[src/rtl/setup_pkg.sv]
// rtl/setup_pkg.sv - shared types, key codes and BCD helper for the setup menu
package setup_pkg;

  typedef logic [5:0][3:0] bcdPac_t;

  localparam logic [3:0] KEY_CONFIRM = 4'hF;
  localparam logic [3:0] KEY_CANCEL  = 4'hE;
  localparam logic [3:0] BCD_BLANK   = 4'hA;

  typedef enum logic [1:0] {ITEM_STATUS, ITEM_TIME, ITEM_PIN} item_kind_t;
  typedef enum logic [1:0] {ST_IDLE, ST_LOAD, ST_EDIT, ST_DONE} menu_state_t;

  typedef struct packed {
    item_kind_t kind;
    logic [2:0] slot;
  } item_dec_t;

  function automatic logic [7:0] bin2bcd2(input int unsigned v);
    return {4'(v / 10), 4'(v % 10)};
  endfunction

endpackage

[src/rtl/setup_entry_buf.sv]
// rtl/setup_entry_buf.sv - 4-digit BCD entry buffer with load, shift-in and clear-to-blank
module setup_entry_buf
  import setup_pkg::*;
(
  input  logic        clk,
  input  logic        rst,
  input  logic        clear,
  input  logic        load,
  input  logic [15:0] load_val,
  input  logic        shift,
  input  logic [3:0]  digit,
  output logic [15:0] val
);

  always_ff @(posedge clk or negedge rst) begin
    if (!rst)       val <= {4{BCD_BLANK}};
    else if (clear) val <= {4{BCD_BLANK}};
    else if (load)  val <= load_val;
    else if (shift) val <= {val[11:0], digit};
  end

endmodule

[src/rtl/setup_menu_param.sv]
// rtl/setup_menu_param.sv - parametrised setup menu editing a working copy of the lock config
// Optional idle auto-abort is compiled in with SETUP_TIMEOUT_EN.
module setup_menu_param
  import setup_pkg::*;
#(
  parameter int N_PINS        = 4,
  parameter int PIN_DIGITS    = 4,
  parameter int TIME_MIN      = 5,
  parameter int TIME_MAX      = 60,
  parameter int TIMEOUT_TICKS = 30,
  parameter int TIME_W        = $clog2(TIME_MAX + 1)
) (
  input  logic                         clk,
  input  logic                         rst,
  input  logic                         setup_on,
  input  logic                         key_valid,
  input  logic [3:0]                   key_code,
  input  logic                         tick,
  input  logic                         bip_en_old,
  input  logic [TIME_W-1:0]            bip_time_old,
  input  logic [TIME_W-1:0]            lock_time_old,
  input  logic [N_PINS-1:0]            pin_en_old,
  input  logic [N_PINS*PIN_DIGITS*4-1:0] pin_old,
  output logic                         bip_en_new,
  output logic [TIME_W-1:0]            bip_time_new,
  output logic [TIME_W-1:0]            lock_time_new,
  output logic [N_PINS-1:0]            pin_en_new,
  output logic [N_PINS*PIN_DIGITS*4-1:0] pin_new,
  output logic                         cfg_commit,
  output logic                         setup_end,
  output bcdPac_t                      bcd_out,
  output logic                         bcd_enable
);

  localparam int SLOT_W = PIN_DIGITS * 4;
  localparam int PIN_W  = N_PINS * SLOT_W;
  localparam logic [4:0] LAST = 5'(2 * N_PINS + 2);

  menu_state_t state, state_d;
  logic [4:0] idx, idx_d;
  logic w_bip_en, w_bip_en_d;
  logic [TIME_W-1:0] w_bip_time, w_bip_time_d, w_lock_time, w_lock_time_d;
  logic [N_PINS-1:0] w_pin_en, w_pin_en_d, slot_mask;
  logic [PIN_W-1:0] w_pin, w_pin_d;
  logic buf_clear, buf_load, buf_shift;
  logic [15:0] buf_load_val, buf_val;
  logic abort, commit, timeout;
  bcdPac_t bcd_prev;
  item_dec_t dec;

  function automatic item_dec_t decode_item(input logic [4:0] i);
    item_dec_t d;
    d.kind = ITEM_STATUS;
    d.slot = '0;
    case (i)
      5'd1:       d.kind = ITEM_STATUS;
      5'd2, 5'd3: d.kind = ITEM_TIME;
      5'd4:       d.kind = ITEM_PIN;
      default: begin
        d.kind = i[0] ? ITEM_STATUS : ITEM_PIN;
        d.slot = 3'((i - 5'd3) >> 1);
      end
    endcase
    return d;
  endfunction

  function automatic logic [15:0] field_of(input logic [4:0] i, input logic ben,
                                           input logic [TIME_W-1:0] bt, input logic [TIME_W-1:0] lt,
                                           input logic [N_PINS-1:0] pen, input logic [PIN_W-1:0] pins);
    item_dec_t d;
    logic [15:0] f;
    d = decode_item(i);
    f = {4{BCD_BLANK}};
    case (d.kind)
      ITEM_STATUS: f[3:0] = {3'b000, (i == 5'd1) ? ben : |(pen & (N_PINS'(1) << d.slot))};
      ITEM_TIME:   f[7:0] = bin2bcd2(32'((i == 5'd2) ? bt : lt));
      ITEM_PIN:    f[SLOT_W-1:0] = pins[32'(d.slot)*SLOT_W +: SLOT_W];
      default: ;
    endcase
    return f;
  endfunction

  function automatic logic [TIME_W-1:0] clamp_time(input logic [7:0] f);
    int v;
    v = int'(f[7:4]) * 10 + int'(f[3:0]);
    if (v < TIME_MIN)      v = TIME_MIN;
    else if (v > TIME_MAX) v = TIME_MAX;
    return TIME_W'(v);
  endfunction

  assign dec       = decode_item(idx);
  assign slot_mask = N_PINS'(1) << dec.slot;
  assign setup_end = (state == ST_DONE);

`ifdef SETUP_TIMEOUT_EN
  localparam int CNT_W = $clog2(TIMEOUT_TICKS + 1);
  logic [CNT_W-1:0] idle_cnt;

  always_ff @(posedge clk or negedge rst) begin
    if (!rst)                                 idle_cnt <= '0;
    else if (state == ST_LOAD || key_valid)   idle_cnt <= '0;
    else if (state == ST_EDIT && tick && idle_cnt != CNT_W'(TIMEOUT_TICKS))
      idle_cnt <= idle_cnt + 1'b1;
  end

  assign timeout = (idle_cnt == CNT_W'(TIMEOUT_TICKS));
`else
  localparam int unused_timeout_ticks = TIMEOUT_TICKS;
  logic unused_tick;
  assign unused_tick = tick;
  assign timeout     = 1'b0;
`endif

  always_ff @(posedge clk or negedge rst) begin
    if (!rst) state <= ST_IDLE;
    else      state <= state_d;
  end

  // Abort is checked before the key so a falling setup_on drops a coincident key.
  always_comb begin
    state_d = state;
    abort   = 1'b0;
    commit  = 1'b0;
    case (state)
      ST_IDLE: if (setup_on) state_d = ST_LOAD;
      ST_LOAD: state_d = ST_EDIT;
      ST_EDIT: begin
        abort = !setup_on || timeout || (key_valid && key_code == KEY_CANCEL);
        if (abort) state_d = ST_DONE;
        else if (key_valid && key_code == KEY_CONFIRM && idx == LAST) begin
          commit  = 1'b1;
          state_d = ST_DONE;
        end
      end
      ST_DONE: if (!setup_on) state_d = ST_IDLE;
      default: state_d = ST_IDLE;
    endcase
  end

  always_comb begin
    w_bip_en_d    = w_bip_en;
    w_bip_time_d  = w_bip_time;
    w_lock_time_d = w_lock_time;
    w_pin_en_d    = w_pin_en;
    w_pin_d       = w_pin;
    idx_d         = idx;
    buf_clear     = (state == ST_EDIT) && (state_d == ST_DONE);
    buf_load      = 1'b0;
    buf_shift     = 1'b0;
    buf_load_val  = {{3{BCD_BLANK}}, key_code};
    if (state == ST_LOAD) begin
      w_bip_en_d    = bip_en_old;
      w_bip_time_d  = bip_time_old;
      w_lock_time_d = lock_time_old;
      w_pin_en_d    = pin_en_old;
      w_pin_d       = pin_old;
      idx_d         = 5'd1;
      buf_load      = 1'b1;
      buf_load_val  = field_of(5'd1, bip_en_old, bip_time_old, lock_time_old, pin_en_old, pin_old);
    end else if (state == ST_EDIT && !abort && key_valid) begin
      if (key_code <= 4'd9) begin
        if (dec.kind != ITEM_STATUS) buf_shift = 1'b1;
        else if (key_code <= 4'd1) begin
          buf_load = 1'b1;
          if (idx == 5'd1)      w_bip_en_d = key_code[0];
          else if (key_code[0]) w_pin_en_d = w_pin_en | slot_mask;
          else                  w_pin_en_d = w_pin_en & ~slot_mask;
        end
      end else if (key_code == KEY_CONFIRM) begin
        case (dec.kind)
          ITEM_TIME: begin
            if (idx == 5'd2) w_bip_time_d  = clamp_time(buf_val[7:0]);
            else             w_lock_time_d = clamp_time(buf_val[7:0]);
          end
          ITEM_PIN: begin
            w_pin_d[32'(dec.slot)*SLOT_W +: SLOT_W] = buf_val[SLOT_W-1:0];
            w_pin_en_d[0] = 1'b1;
          end
          default: ;
        endcase
        if (idx != LAST) begin
          idx_d        = idx + 5'd1;
          buf_load     = 1'b1;
          buf_load_val = field_of(idx + 5'd1, w_bip_en, w_bip_time, w_lock_time, w_pin_en, w_pin);
        end
      end
    end
  end

  always_ff @(posedge clk or negedge rst) begin
    if (!rst) begin
      w_bip_en      <= 1'b0;
      w_bip_time    <= '0;
      w_lock_time   <= '0;
      w_pin_en      <= '0;
      w_pin         <= '0;
      idx           <= '0;
      bip_en_new    <= 1'b0;
      bip_time_new  <= '0;
      lock_time_new <= '0;
      pin_en_new    <= '0;
      pin_new       <= '0;
      cfg_commit    <= 1'b0;
      bcd_prev      <= {6{BCD_BLANK}};
    end else begin
      w_bip_en    <= w_bip_en_d;
      w_bip_time  <= w_bip_time_d;
      w_lock_time <= w_lock_time_d;
      w_pin_en    <= w_pin_en_d;
      w_pin       <= w_pin_d;
      idx         <= idx_d;
      cfg_commit  <= commit;
      bcd_prev    <= bcd_out;
      if (commit) begin
        bip_en_new    <= w_bip_en_d;
        bip_time_new  <= w_bip_time_d;
        lock_time_new <= w_lock_time_d;
        pin_en_new    <= w_pin_en_d;
        pin_new       <= w_pin_d;
      end
    end
  end

  setup_entry_buf u_entry (
    .clk      (clk),
    .rst      (rst),
    .clear    (buf_clear),
    .load     (buf_load),
    .load_val (buf_load_val),
    .shift    (buf_shift),
    .digit    (key_code),
    .val      (buf_val)
  );

  // Only the digits that belong to the current item are shown; the rest stay blank.
  always_comb begin
    bcd_out = {6{BCD_BLANK}};
    if (state == ST_EDIT) begin
      {bcd_out[5], bcd_out[4]} = bin2bcd2(32'(idx));
      case (dec.kind)
        ITEM_STATUS: bcd_out[0] = buf_val[3:0];
        ITEM_TIME: begin
          bcd_out[1] = buf_val[7:4];
          bcd_out[0] = buf_val[3:0];
        end
        ITEM_PIN: for (int i = 0; i < PIN_DIGITS; i++) bcd_out[i] = buf_val[4*i +: 4];
        default: ;
      endcase
    end
  end

  assign bcd_enable = (bcd_out != bcd_prev);

endmodule

[config.mk]
export PLATFORM = ihp-sg13g2
export DESIGN_NAME = setup_menu_param
export DESIGN_NICKNAME = d
export VERILOG_FILES = /design/src/rtl/setup_pkg.sv /design/src/rtl/setup_entry_buf.sv /design/src/rtl/setup_menu_param.sv
export SDC_FILE = /design/constraint.sdc
export NUM_CORES = 1
export LEC_CHECK = 0
export ABC_AREA = 1
export ABC_CLOCK_PERIOD_IN_PS = 2000
export BUFFER_PORTS_ARGS = -buffer_cell sg13g2_buf_2
export CAP_MARGIN = 10
export CORE_AREA = 35 35 257 238
export CTS_CLUSTER_SIZE = 8
export DETAILED_ROUTE_END_ITERATION = 6
export DIE_AREA = 0 0 292 273
export HOLD_SLACK_MARGIN = 0.02
export PLACE_DENSITY = 0.77
export SYNTH_ARGS = -nofsm -noshare
export SYNTH_HDL_FRONTEND = slang
export SYNTH_SLANG_ARGS = --single-unit
[constraint.sdc]
create_clock -name clk -period 2 [get_ports clk]
set_input_delay 0.4 -clock clk [delete_from_list [all_inputs] [get_ports clk]]
set_output_delay 0.4 -clock clk [all_outputs]
set_load 0.02 [all_outputs]
==> flow_summary.ini, run 1 <==
[status]
status = finished, violations left
violations = negative setup slack

[sta]
skew_ns = 0.00975
finalMaxSlewViolations = 0
period_needed_ns = 2.28
worst_slack_ns = -0.275
timing.fmax_ghz = 0.439
fin_crit_sh = 1.14
rsz0062_at_grt = yes
hold_violations = 0
drv_fanout = 0
setup_viol = 1
slew_headroom = 0.830
worst_pin_slew_ns = 0.427

[synthesis]
synth_area_leader_cell = dfrbpq_1
yosysSeqAreaShare = 0.521
ys.flop_type = dfrbpq_1
yosysTopAreaCellShare = 0.521
synth_common_cells = dfrbpq_1, inv_1, a21oi_1
synthCells = 1313
yosysMostFrequentCell = dfrbpq_1
synth_cell_types = 38
syn_area_um2 = 19600
syn_nets = 1403
synth.avg_cell_area_um2 = 15.0
synth.area.top_cells = dfrbpq_1, a21oi_1, inv_1
ys_seq_elements = 209
yosysWarnings = 1

[setup_path]
cp-start-kind = register
cp_max_fo = 2
cp_cell_sequence = nor3_2 -> nand2_2 -> buf_2 -> nand2_2 -> nand2_2 -> nor2_2 -> inv_1 -> a22oi_1 -> and4_1 -> nand4_1 -> nor4_2 -> nand4_1 -> buf_2
end_kind = primary output
critPathKind = register to primary output
cp_common_cell = nand2_2
arrival_ns = 1.88
crit_slowest_cell = dfrbpq_1
required_ns = 1.60
reg2reg_depth = 23
max_stage_delay_ns = 0.18

[floorplan]
die_w_um = 292
ioPinCount = 198
start_util = 0.451
num_rows = 52
nWellTaps = 0
die_area_um2 = 79700
core_um2 = 43600
dieHeight_um = 273

[grt]
grt_use_metal2 = 0.203
grt_max_degree = 9
groute.usage.overall = 0.0885
first_global_vias = 10504
metal4_usage = 0.000857
antenna_found_initial = 0
grt_pass1_wl_um = 79900
busiest_layer = Metal2
use_metal3 = 0.155
grt-ovfl-total = 0

[hold_path]
hold_depth = 3
min_path_type = primary input to register

[routing]
wl_per_cell_um = 32.9
num_vias = 10458
detail_route.first_pass.iterations = 5
viasPerCell = 6.18
antenna_left = 0
drc_errors = 0
drtIter0Drc = 668
drt-total-wl_um = 55600

[clock_network]
clk_pin_slew_ns = 0.03
cts_buffers = 32
cts.path.max_buffers = 3
cts_num_sinks = 209
cts_root_buf = buf_8
clk_latency_ns = 0.31
holdBufCountCts = 0
cts_tree = done
htree_levels = 2

[finish]
final_nets = 1781
fillers = 2394
multi_input_area_um2 = 7490
area_growth_pct = 22.7
n_antenna_cell = 0
fin_area_um2 = 24100
regArea_um2 = 10200
drive_gt1_frac = 0.209

[power]
net-switching-power_w = 0.00439
pwr-share-seq = 0.489
power_density_nw_per_um2 = 632
internal_power_w = 0.0108
clock_power_share = 0.230
p_leak_nw = 1370
p_comb_frac = 0.282
power_w = 0.0152
peakVddDrop_v = 0.0220
sw_frac_of_total = 0.288

[placed_design]
port_buffers = 195
place_congestion = 0.561
dpl-instance-area_um2 = 22500
dp_hpwl_um = 46200

[job]
cap_violations = 0
## power groups by stage
stage | clock network [W] | logic (W) | registers, W
finish | 0.00350 | 0.00429 | 0.00745
global route | 0.00365 | 0.00473 | 0.00748
CTS | 0.00352 | 0.00415 | 0.00742
detailed placement | 0 | 0.00411 | 0.00747
global placement | 0 | 0.00398 | 0.00746
floorplan | 0 | 0.00275 | 0.00729
## final timing paths
check                      slack (ns)                          to                      start
min in group asynchronous        0.39  u_entry.val[1]$_DFFE_PN1P_                        rst
max reg2reg                      0.13  u_entry.val[1]$_DFFE_PN1P_         idx[2]$_DFFE_PN0P_
min reg2reg                      0.29   pin_en_new[0]$_DFFE_PN0P_  pin_en_new[0]$_DFFE_PN0P_
max                             -0.28                  bcd_enable         idx[3]$_DFFE_PN0P_
min                              0.26       w_pin_en[0]$_DFF_PN0_              pin_en_old[0]
max in group asynchronous        0.95     pin_new[53]$_DFFE_PN0P_                        rst
## flip-flops by register name, summed over array words and instances, names as in the netlist
signal / cells
bip_time_new: 6
state: 2
bcd_prev: 23
w_lock_time: 6
idx: 5
w_bip_time: 6
cfg_commit: 1
pin_en_new: 4
lock_time_new: 6
bip_en_new: 1
w_pin: 64
pin_new: 64
u_entry.val: 16
w_bip_en: 1
w_pin_en: 4
## layer usage
metal,share of wire,wire length (um),up-vias
Metal5,0.00047,26,-
Metal4,0.046,2560,2
Metal3,0.48,27000,405
Metal2,0.47,26000,4848
Metal1,-,-,5203
## what timing repair did
item,CTS,global route
gates resized for setup,5,23
endpoints found under the hold margin,0,0
setup buffers,0,1
endpoints found under the setup margin,2,58
pin swaps,0,6
cloned,0,0
## kinds of logic after synthesis
family / Yosys count / share of synthesized area
AOI/OAI and AO/OA: 351 / 0.173
DFF: 209 / 0.521
other: 1 / 0.000370
muxes: 8 / 0.00739
buffers and inverters: 291 / 0.101
xor gates and xnor gates: 19 / 0.0140
and+or+nand+nor: 434 / 0.182
## worst max-delay path: cells and delay by family, from the launching register on
family          cells  cell delay [ns]
simple gates        9             1.01
buf+inv             3             0.31
flops               1             0.18
compound gates      1             0.08
## per-stage QoR
step                TNS (ns)   util  std cells  setup slack (ns)  hold slack (ns)
detailed placement         0  0.517       1656           0.00790            0.284
CTS                   -0.253  0.551       1691            -0.253            0.247
global placement           0  0.517       1656            0.0473            0.276
floorplan                  0      -       1313            0.0380            0.267
global route          -0.500  0.553       1692            -0.437            0.243
finish                -0.275  0.553       1692            -0.275            0.263
## area by class of cell
type | count | share of cell area
Timing Repair Buffer | 414 | 0.152
Clock inverter | 1 | 0.000226
Multi-Input combinational cell | 812 | 0.311
Clock buffer | 34 | 0.0595
Inverter | 221 | 0.0526
Sequential cell | 209 | 0.425
Tie cell | 1 | 0.000301
## layout by cell type (no fill, tap or decap), types with 10 or more instances in the layout
cell and n:
a21oi_1 170, a22oi_1 90, buf_1 170, buf_16 29, buf_2 224, buf_8 16, dfrbpq_1 207, inv_1 206
nand2_1 152, nand2_2 27, nand2b_1 33, nand3_1 38, nor2_1 117, nor2_2 18, nor2b_1 10, o21ai_1 79
xnor2_1 14
(Power assumes the default switching activity.)
==> inputs of run 2 (changes only) <==
Settings changed: CORE_AREA 35 35 257 238 to 35 35 259 239, DIE_AREA 0 0 292 273 to 0 0 294 274, SYNTH_HIERARCHICAL from default to 1.
==> flow_summary.ini, run 2 <==
[floorplan]
die_area_um2 = 80600
dieHeight_um = 274
die_w_um = 294
ioPinCount = 198
start_util = 0.446
num_rows = 53
core_um2 = 44800
nWellTaps = 0

[power]
peakVddDrop_v = 0.0325
p_leak_nw = 1390
power_density_nw_per_um2 = 632

[routing]
drtIter0Drc = 811
drc_errors = 0
num_vias = 11022
antenna_left = 0
wl_per_cell_um = 31.6
viasPerCell = 6.13
wl_metal3_um = 26700
drt-total-wl_um = 56800
wl_metal2_um = 26400
dr_wl_metal4_um = 3680
detail_route.first_pass.iterations = 5

[synthesis]
yosysTopAreaCellShare = 0.513
ys_seq_elements = 209
synthXorXnorAreaFrac = 0.0167
synth_common_cells = inv_1, nand2_1, dfrbpq_1
synthMuxAreaShare = 0.0109
yosysWarnings = 4
synth_area_leader_cell = dfrbpq_1
yosysSeqAreaShare = 0.513
syn_area_um2 = 20000
synth_compound_area_frac = 0.168
ys.flop_type = dfrbpq_1
syn_nets = 1464
yosysMostFrequentCell = inv_1
synthSimpleGateAreaFrac = 0.185
synth.avg_cell_area_um2 = 14.5
synth.area.top_cells = dfrbpq_1, a21oi_1, nand2_1
synth_comb_area_leader = simple AND/OR/NAND/NOR gates
synth_cell_types = 34
synthCells = 1374

[clock_network]
holdBufCountCts = 0
clk_pin_slew_ns = 0.03
cts_num_sinks = 209
cts.path.max_buffers = 3
cts_root_buf = buf_8
clk_latency_ns = 0.30
htree_levels = 2
cts_buffers = 32
cts_tree = done

[placed_design]
port_buffers = 195
dp_hpwl_um = 45800
place_congestion = 0.569
dpl.cell_count = 1714

[grt]
groute.usage.overall = 0.0883
antenna_found_initial = 0
grt-ovfl-total = 0
grt_max_degree = 9
grt_pass1_wl_um = 81000
first_global_vias = 10707

[sta]
fin_crit_sh = 1.05
timing.fmax_ghz = 0.476
finalMaxSlewViolations = 0
skew_ns = 0.00658
worst_pin_slew_ns = 0.303
slew_headroom = 0.879
drv_fanout = 0
setup_viol = 5
worst_slack_ns = -0.100
period_needed_ns = 2.10
rsz0062_at_grt = yes
tns_ns = -0.316
hold_violations = 0

[status]
status = finished, violations left
violations = negative setup slack

[setup_path]
end_kind = register
reg2reg_depth = 25
arrival_ns = 2.29
cp_max_fo = 4
r2r-end = u_entry/val[1]$_DFFE_PN1P_
critPathKind = register to register
cp-start-kind = register
required_ns = 2.19
r2r_slack_ns = -0.10
r2r_start = idx[2]$_DFFE_PN0P_

[hold_path]
min_path_type = primary input to register
hp-start = pin_en_old[0]
hold_depth = 3
hold_end = w_pin_en[0]$_DFF_PN0_

[finish]
final_common_cell = buf_2
final_nets = 1887
n_antenna_cell = 0
layout_common_cells = buf_2, inv_1, buf_1
final_core_util = 0.560
area_growth_pct = 25.6
reg_top3 = pin_new x64, w_pin x64, bcd_prev x23
layoutNonFillerInstCount = 1798
drive_gt1_frac = 0.229

[job]
cap_violations = 0
==> run 2: cell count changes in the layout (fill, tap and decap cells not counted), moves of 6 or more <==
cell      delta
a22oi_1     -11
nand2b_1    -15
inv_1       +17
a21oi_2      +7
nand3_1      -9
buf_1       +36
nor2_1       -6
inv_2       +11
o21ai_1     -13
nand2_1     +41
xor2_1       +7
nand2_2     +14
nor2_2      +19
==> run 2: worst max path at each step <==
| stage | from | slack [ns] | to |
|---|---|---|---|
| global placement | idx[0]$_DFFE_PN0P_ | 0.03 | u_entry/val[1]$_DFFE_PN1P_ |
| CTS | idx[4]$_DFFE_PN0P_ | -0.12 | bcd_enable |
| detailed placement | idx[0]$_DFFE_PN0P_ | -0.06 | u_entry/val[1]$_DFFE_PN1P_ |
| global route | idx[4]$_DFFE_PN0P_ | -0.26 | bcd_enable |
| finish | idx[2]$_DFFE_PN0P_ | -0.10 | u_entry/val[1]$_DFFE_PN1P_ |
| floorplan | state[1]$_DFF_PN0_ | 0.06 | bcd_enable |
==> run 2: through the flow <==
step / hold WS [ns] / power (W) / area, um^2 / worst slack [ns]
final: 0.260 / 0.0159 / 25100 / -0.100
after CTS: 0.239 / 0.0155 / 24600 / -0.119
after floorplan: 0.271 / 0.0102 / 20000 / 0.0644
after global placement: 0.276 / 0.0117 / 22800 / 0.0343
after detailed placement: 0.282 / 0.0118 / 22800 / -0.0619
after global routing: 0.234 / 0.0165 / 25100 / -0.256
==> run 2: kinds of logic (layout without fill, tap and decap cells) <==
kind of cell,after synthesis,count (layout)
other,1,1
AND/OR/NAND/NOR,470,470
XOR/XNOR,23,23
buffers and inverters,315,739
AO/OA/AOI/OAI,344,344
flip-flops,209,209
multiplexers,12,12
==> run 2: repair_timing <==
| item | CTS | global route |
|---|---|---|
| hold endpoints to repair | 0 | 0 |
| setup buffers | 28 | 30 |
| gates resized for setup | 42 | 75 |
| endpoints found under the setup margin | 10 | 142 |
| pin swaps | 24 | 45 |
==> run 2: critical path, stage by stage (launching register included) <==
cell and delay [ns]:
dfrbpq_2 0.20, nor2_2 0.09, nand2_2 0.09, buf_1 0.08, buf_1 0.06, buf_1 0.10
nor2b_2 0.08, nand2_2 0.08, nand2_2 0.06, nand3_1 0.11, nand3_1 0.09, nand2_2 0.07
nand2_2 0.05, nand2_2 0.07, nand2_1 0.05, nand2_2 0.06, nand2_2 0.04, nand2_2 0.07
xnor2_1 0.12, a21oi_2 0.09, o21ai_1 0.06, inv_1 0.05, nand2_2 0.05, nand2_2 0.05
nand2_2 0.05, nand2_2 0.03
==> run 2: final cells by class <==
| cell class | instances | area, um^2 |
|---|---|---|
| Fill cell | 2452 | 19700 |
| Timing Repair Buffer | 457 | 4040 |
| Clock inverter | 1 | 5.44 |
| Tie cell | 1 | 7.26 |
| Clock buffer | 34 | 1430 |
| Multi-Input combinational cell | 849 | 7910 |
| Sequential cell | 209 | 10200 |
| Inverter | 247 | 1440 |
==> run 2: layer usage <==
metal   vias to the layer above  part of all wire  track usage
Metal2                     5069              0.47        0.201
Metal3                      495              0.47        0.153
Metal4                        2             0.065      0.00394
Metal1                     5456                 -            -
Metal5                        -          0.000018            0
==> run 2: where the power goes <==
part	total (W)	switching [W]	internal (W)
Combinational	0.00492	0.00317	0.00175
Clock	0.00350	0.00122	0.00228
Sequential	0.00743	0.000379	0.00706
Total	0.0159	0.00477	0.0111
==> inputs of run 3 (changes only) <==
Settings changed: ABC_CLOCK_PERIOD_IN_PS 2000 to 1900, PLACE_DENSITY 0.77 to 0.79, REMOVE_ABC_BUFFERS from default to 1.
Clock period 2 ns to 1.9 ns, I/O delays scaled along.
==> flow_summary.ini, run 3 (synthesis results as in run 2) <==
[status]
status = finished, violations left
violations = negative setup slack

[power]
power_density_nw_per_um2 = 641
power_w = 0.0171
peakVddDrop_v = 0.0169
p_leak_nw = 1340

[sta]
worst_pin_slew_ns = 0.326
finalMaxSlewViolations = 0
period_needed_ns = 2.29
setup_viol = 50
drv_fanout = 0
fin_crit_sh = 1.21
hold_violations = 0
worst_slack_ns = -0.390
hold_ws_ns = 0.268
skew_ns = 0.00636
slew_headroom = 0.870
rsz0062_at_grt = yes
timing.fmax_ghz = 0.437

[setup_path]
cp_max_fo = 5
cp_common_cell = nor2_2
crit_buf_inv = 5
required_ns = 1.52
end_kind = primary output
cp_top_family = simple AND/OR/NAND/NOR gates
critPathKind = register to primary output
r2r_slack_ns = -0.21
cp-start-kind = register
arrival_ns = 1.91
max_stage_delay_ns = 0.20
crit_slowest_cell = dfrbpq_2
cp_cell_sequence = nor2_2 -> nand2_2 -> nor2_2 -> buf_1 -> nor2_2 -> inv_2 -> nor2_2 -> inv_4 -> nor2_1 -> inv_1 -> nor2_1 -> nor3_1 -> nand3_1 -> nor4_2 -> nand4_1 -> buf_2

[finish]
area_growth_pct = 34.0
final_common_cell = buf_1
drive_gt1_frac = 0.265
layout_common_cells = buf_1, buf_2, inv_1
final_nets = 2001
reg_top3 = pin_new x64, w_pin x64, bcd_prev x23
layoutNonFillerInstCount = 1912
n_antenna_cell = 0
fin_area_um2 = 26800
final_core_util = 0.597
fillers = 2282

[clock_network]
cts_root_buf = buf_8
cts_tree = done
cts_num_sinks = 209
holdBufCountCts = 0
cts_buffers = 32
clk_latency_ns = 0.31
clk_pin_slew_ns = 0.03
cts.path.max_buffers = 3
htree_levels = 2

[floorplan]
core_um2 = 44800
ioPinCount = 198
nWellTaps = 0
die_w_um = 294
start_util = 0.446
num_rows = 53
dieHeight_um = 274
die_area_um2 = 80600

[job]
cap_violations = 0

[routing]
detail_route.first_pass.iterations = 5
drtIter0Drc = 790
wl_per_cell_um = 31.1
viasPerCell = 6.11
dr_wl_metal4_um = 4350
drc_errors = 0
num_vias = 11679
wl_metal2_um = 28100
drt-total-wl_um = 59400
wl_metal3_um = 26800
antenna_left = 0

[grt]
grt_pass1_wl_um = 83500
antenna_found_initial = 0
first_global_vias = 11164
grt-ovfl-total = 0
grt_max_degree = 9
groute.usage.overall = 0.0899

[placed_design]
dpl-instance-area_um2 = 23800
dpl.cell_count = 1810
dp_hpwl_um = 46200
port_buffers = 195
place_congestion = 0.581

[hold_path]
min_path_type = primary input to register
-- run 3: cell types whose count changed in the layout (fill, tap and decap cells not counted), sizes merged --
cell,before,now
buf,491,605
-- run 3: worst paths after layout --
path                       cells past startpoint                    endpoint                 startpoint
max                                           16                  bcd_enable         idx[2]$_DFFE_PN0P_
min                                            3       w_pin_en[0]$_DFF_PN0_              pin_en_old[0]
max reg2reg                                   21  u_entry/val[3]$_DFFE_PN1P_         idx[3]$_DFFE_PN0P_
min reg2reg                                    1   pin_en_new[0]$_DFFE_PN0P_  pin_en_new[0]$_DFFE_PN0P_
max in group asynchronous                      4     pin_new[11]$_DFFE_PN0P_                        rst
min in group asynchronous                      1      pin_new[0]$_DFFE_PN0P_                        rst
-- run 3: per-stage QoR --
stage	setup slack [ns]	TNS (ns)
2_1_floorplan	-1.35	-128.12
3_3_place_gp	-0.124	-0.665
6_report	-0.390	-2.48
4_1_cts	-0.337	-2.43
5_1_grt	-0.556	-11.52
3_5_place_dp	-0.141	-2.52
-- run 3: worst reg2reg max path, stage delays in order (launching register included) --
cell and delay (ns):
dfrbpq_2 0.20, buf_4 0.10, buf_8 0.08, nor3_2 0.16, buf_1 0.11, buf_2 0.08
buf_8 0.07, buf_1 0.07, nor2_2 0.05, buf_2 0.09, buf_4 0.08, buf_8 0.07
a221oi_1 0.15, a221oi_1 0.14, nor2_1 0.13, a21oi_2 0.05, a21oi_1 0.11, inv_1 0.07
nand2_2 0.04, nand2_2 0.05, nand2_2 0.05, nand2_2 0.04
-- run 3: layout make-up --
| cell class | count | area (um^2) | share of cell area |
|---|---|---|---|
| Sequential cell | 209 | 10200 | 0.383 |
| Clock inverter | 1 | 5.44 | 0.000203 |
| Clock buffer | 34 | 1430 | 0.0536 |
| Tie cell | 1 | 7.26 | 0.000271 |
| Timing Repair Buffer | 571 | 5500 | 0.205 |
| Inverter | 247 | 1450 | 0.0542 |
| Multi-Input combinational cell | 849 | 8130 | 0.304 |
-- run 3: what timing repair did --
item,CTS,global route
setup endpoints to repair,18,171
resized for setup,53,155
setup buffers,48,44
pin swaps,36,111
-- run 3: routing by layer --
metal   part of all wire  GRT usage
Metal2              0.47      0.209
Metal3              0.45      0.150
Metal4             0.073    0.00513
Metal5            0.0021   0.000598
-- run 3: power by group --
group,total [W],switching (W),internal [W]
sequential,0.00780,0.000374,0.00743
combinational,0.00564,0.00345,0.00219
clock,0.00370,0.00130,0.00240
total,0.0171,0.00513,0.0120
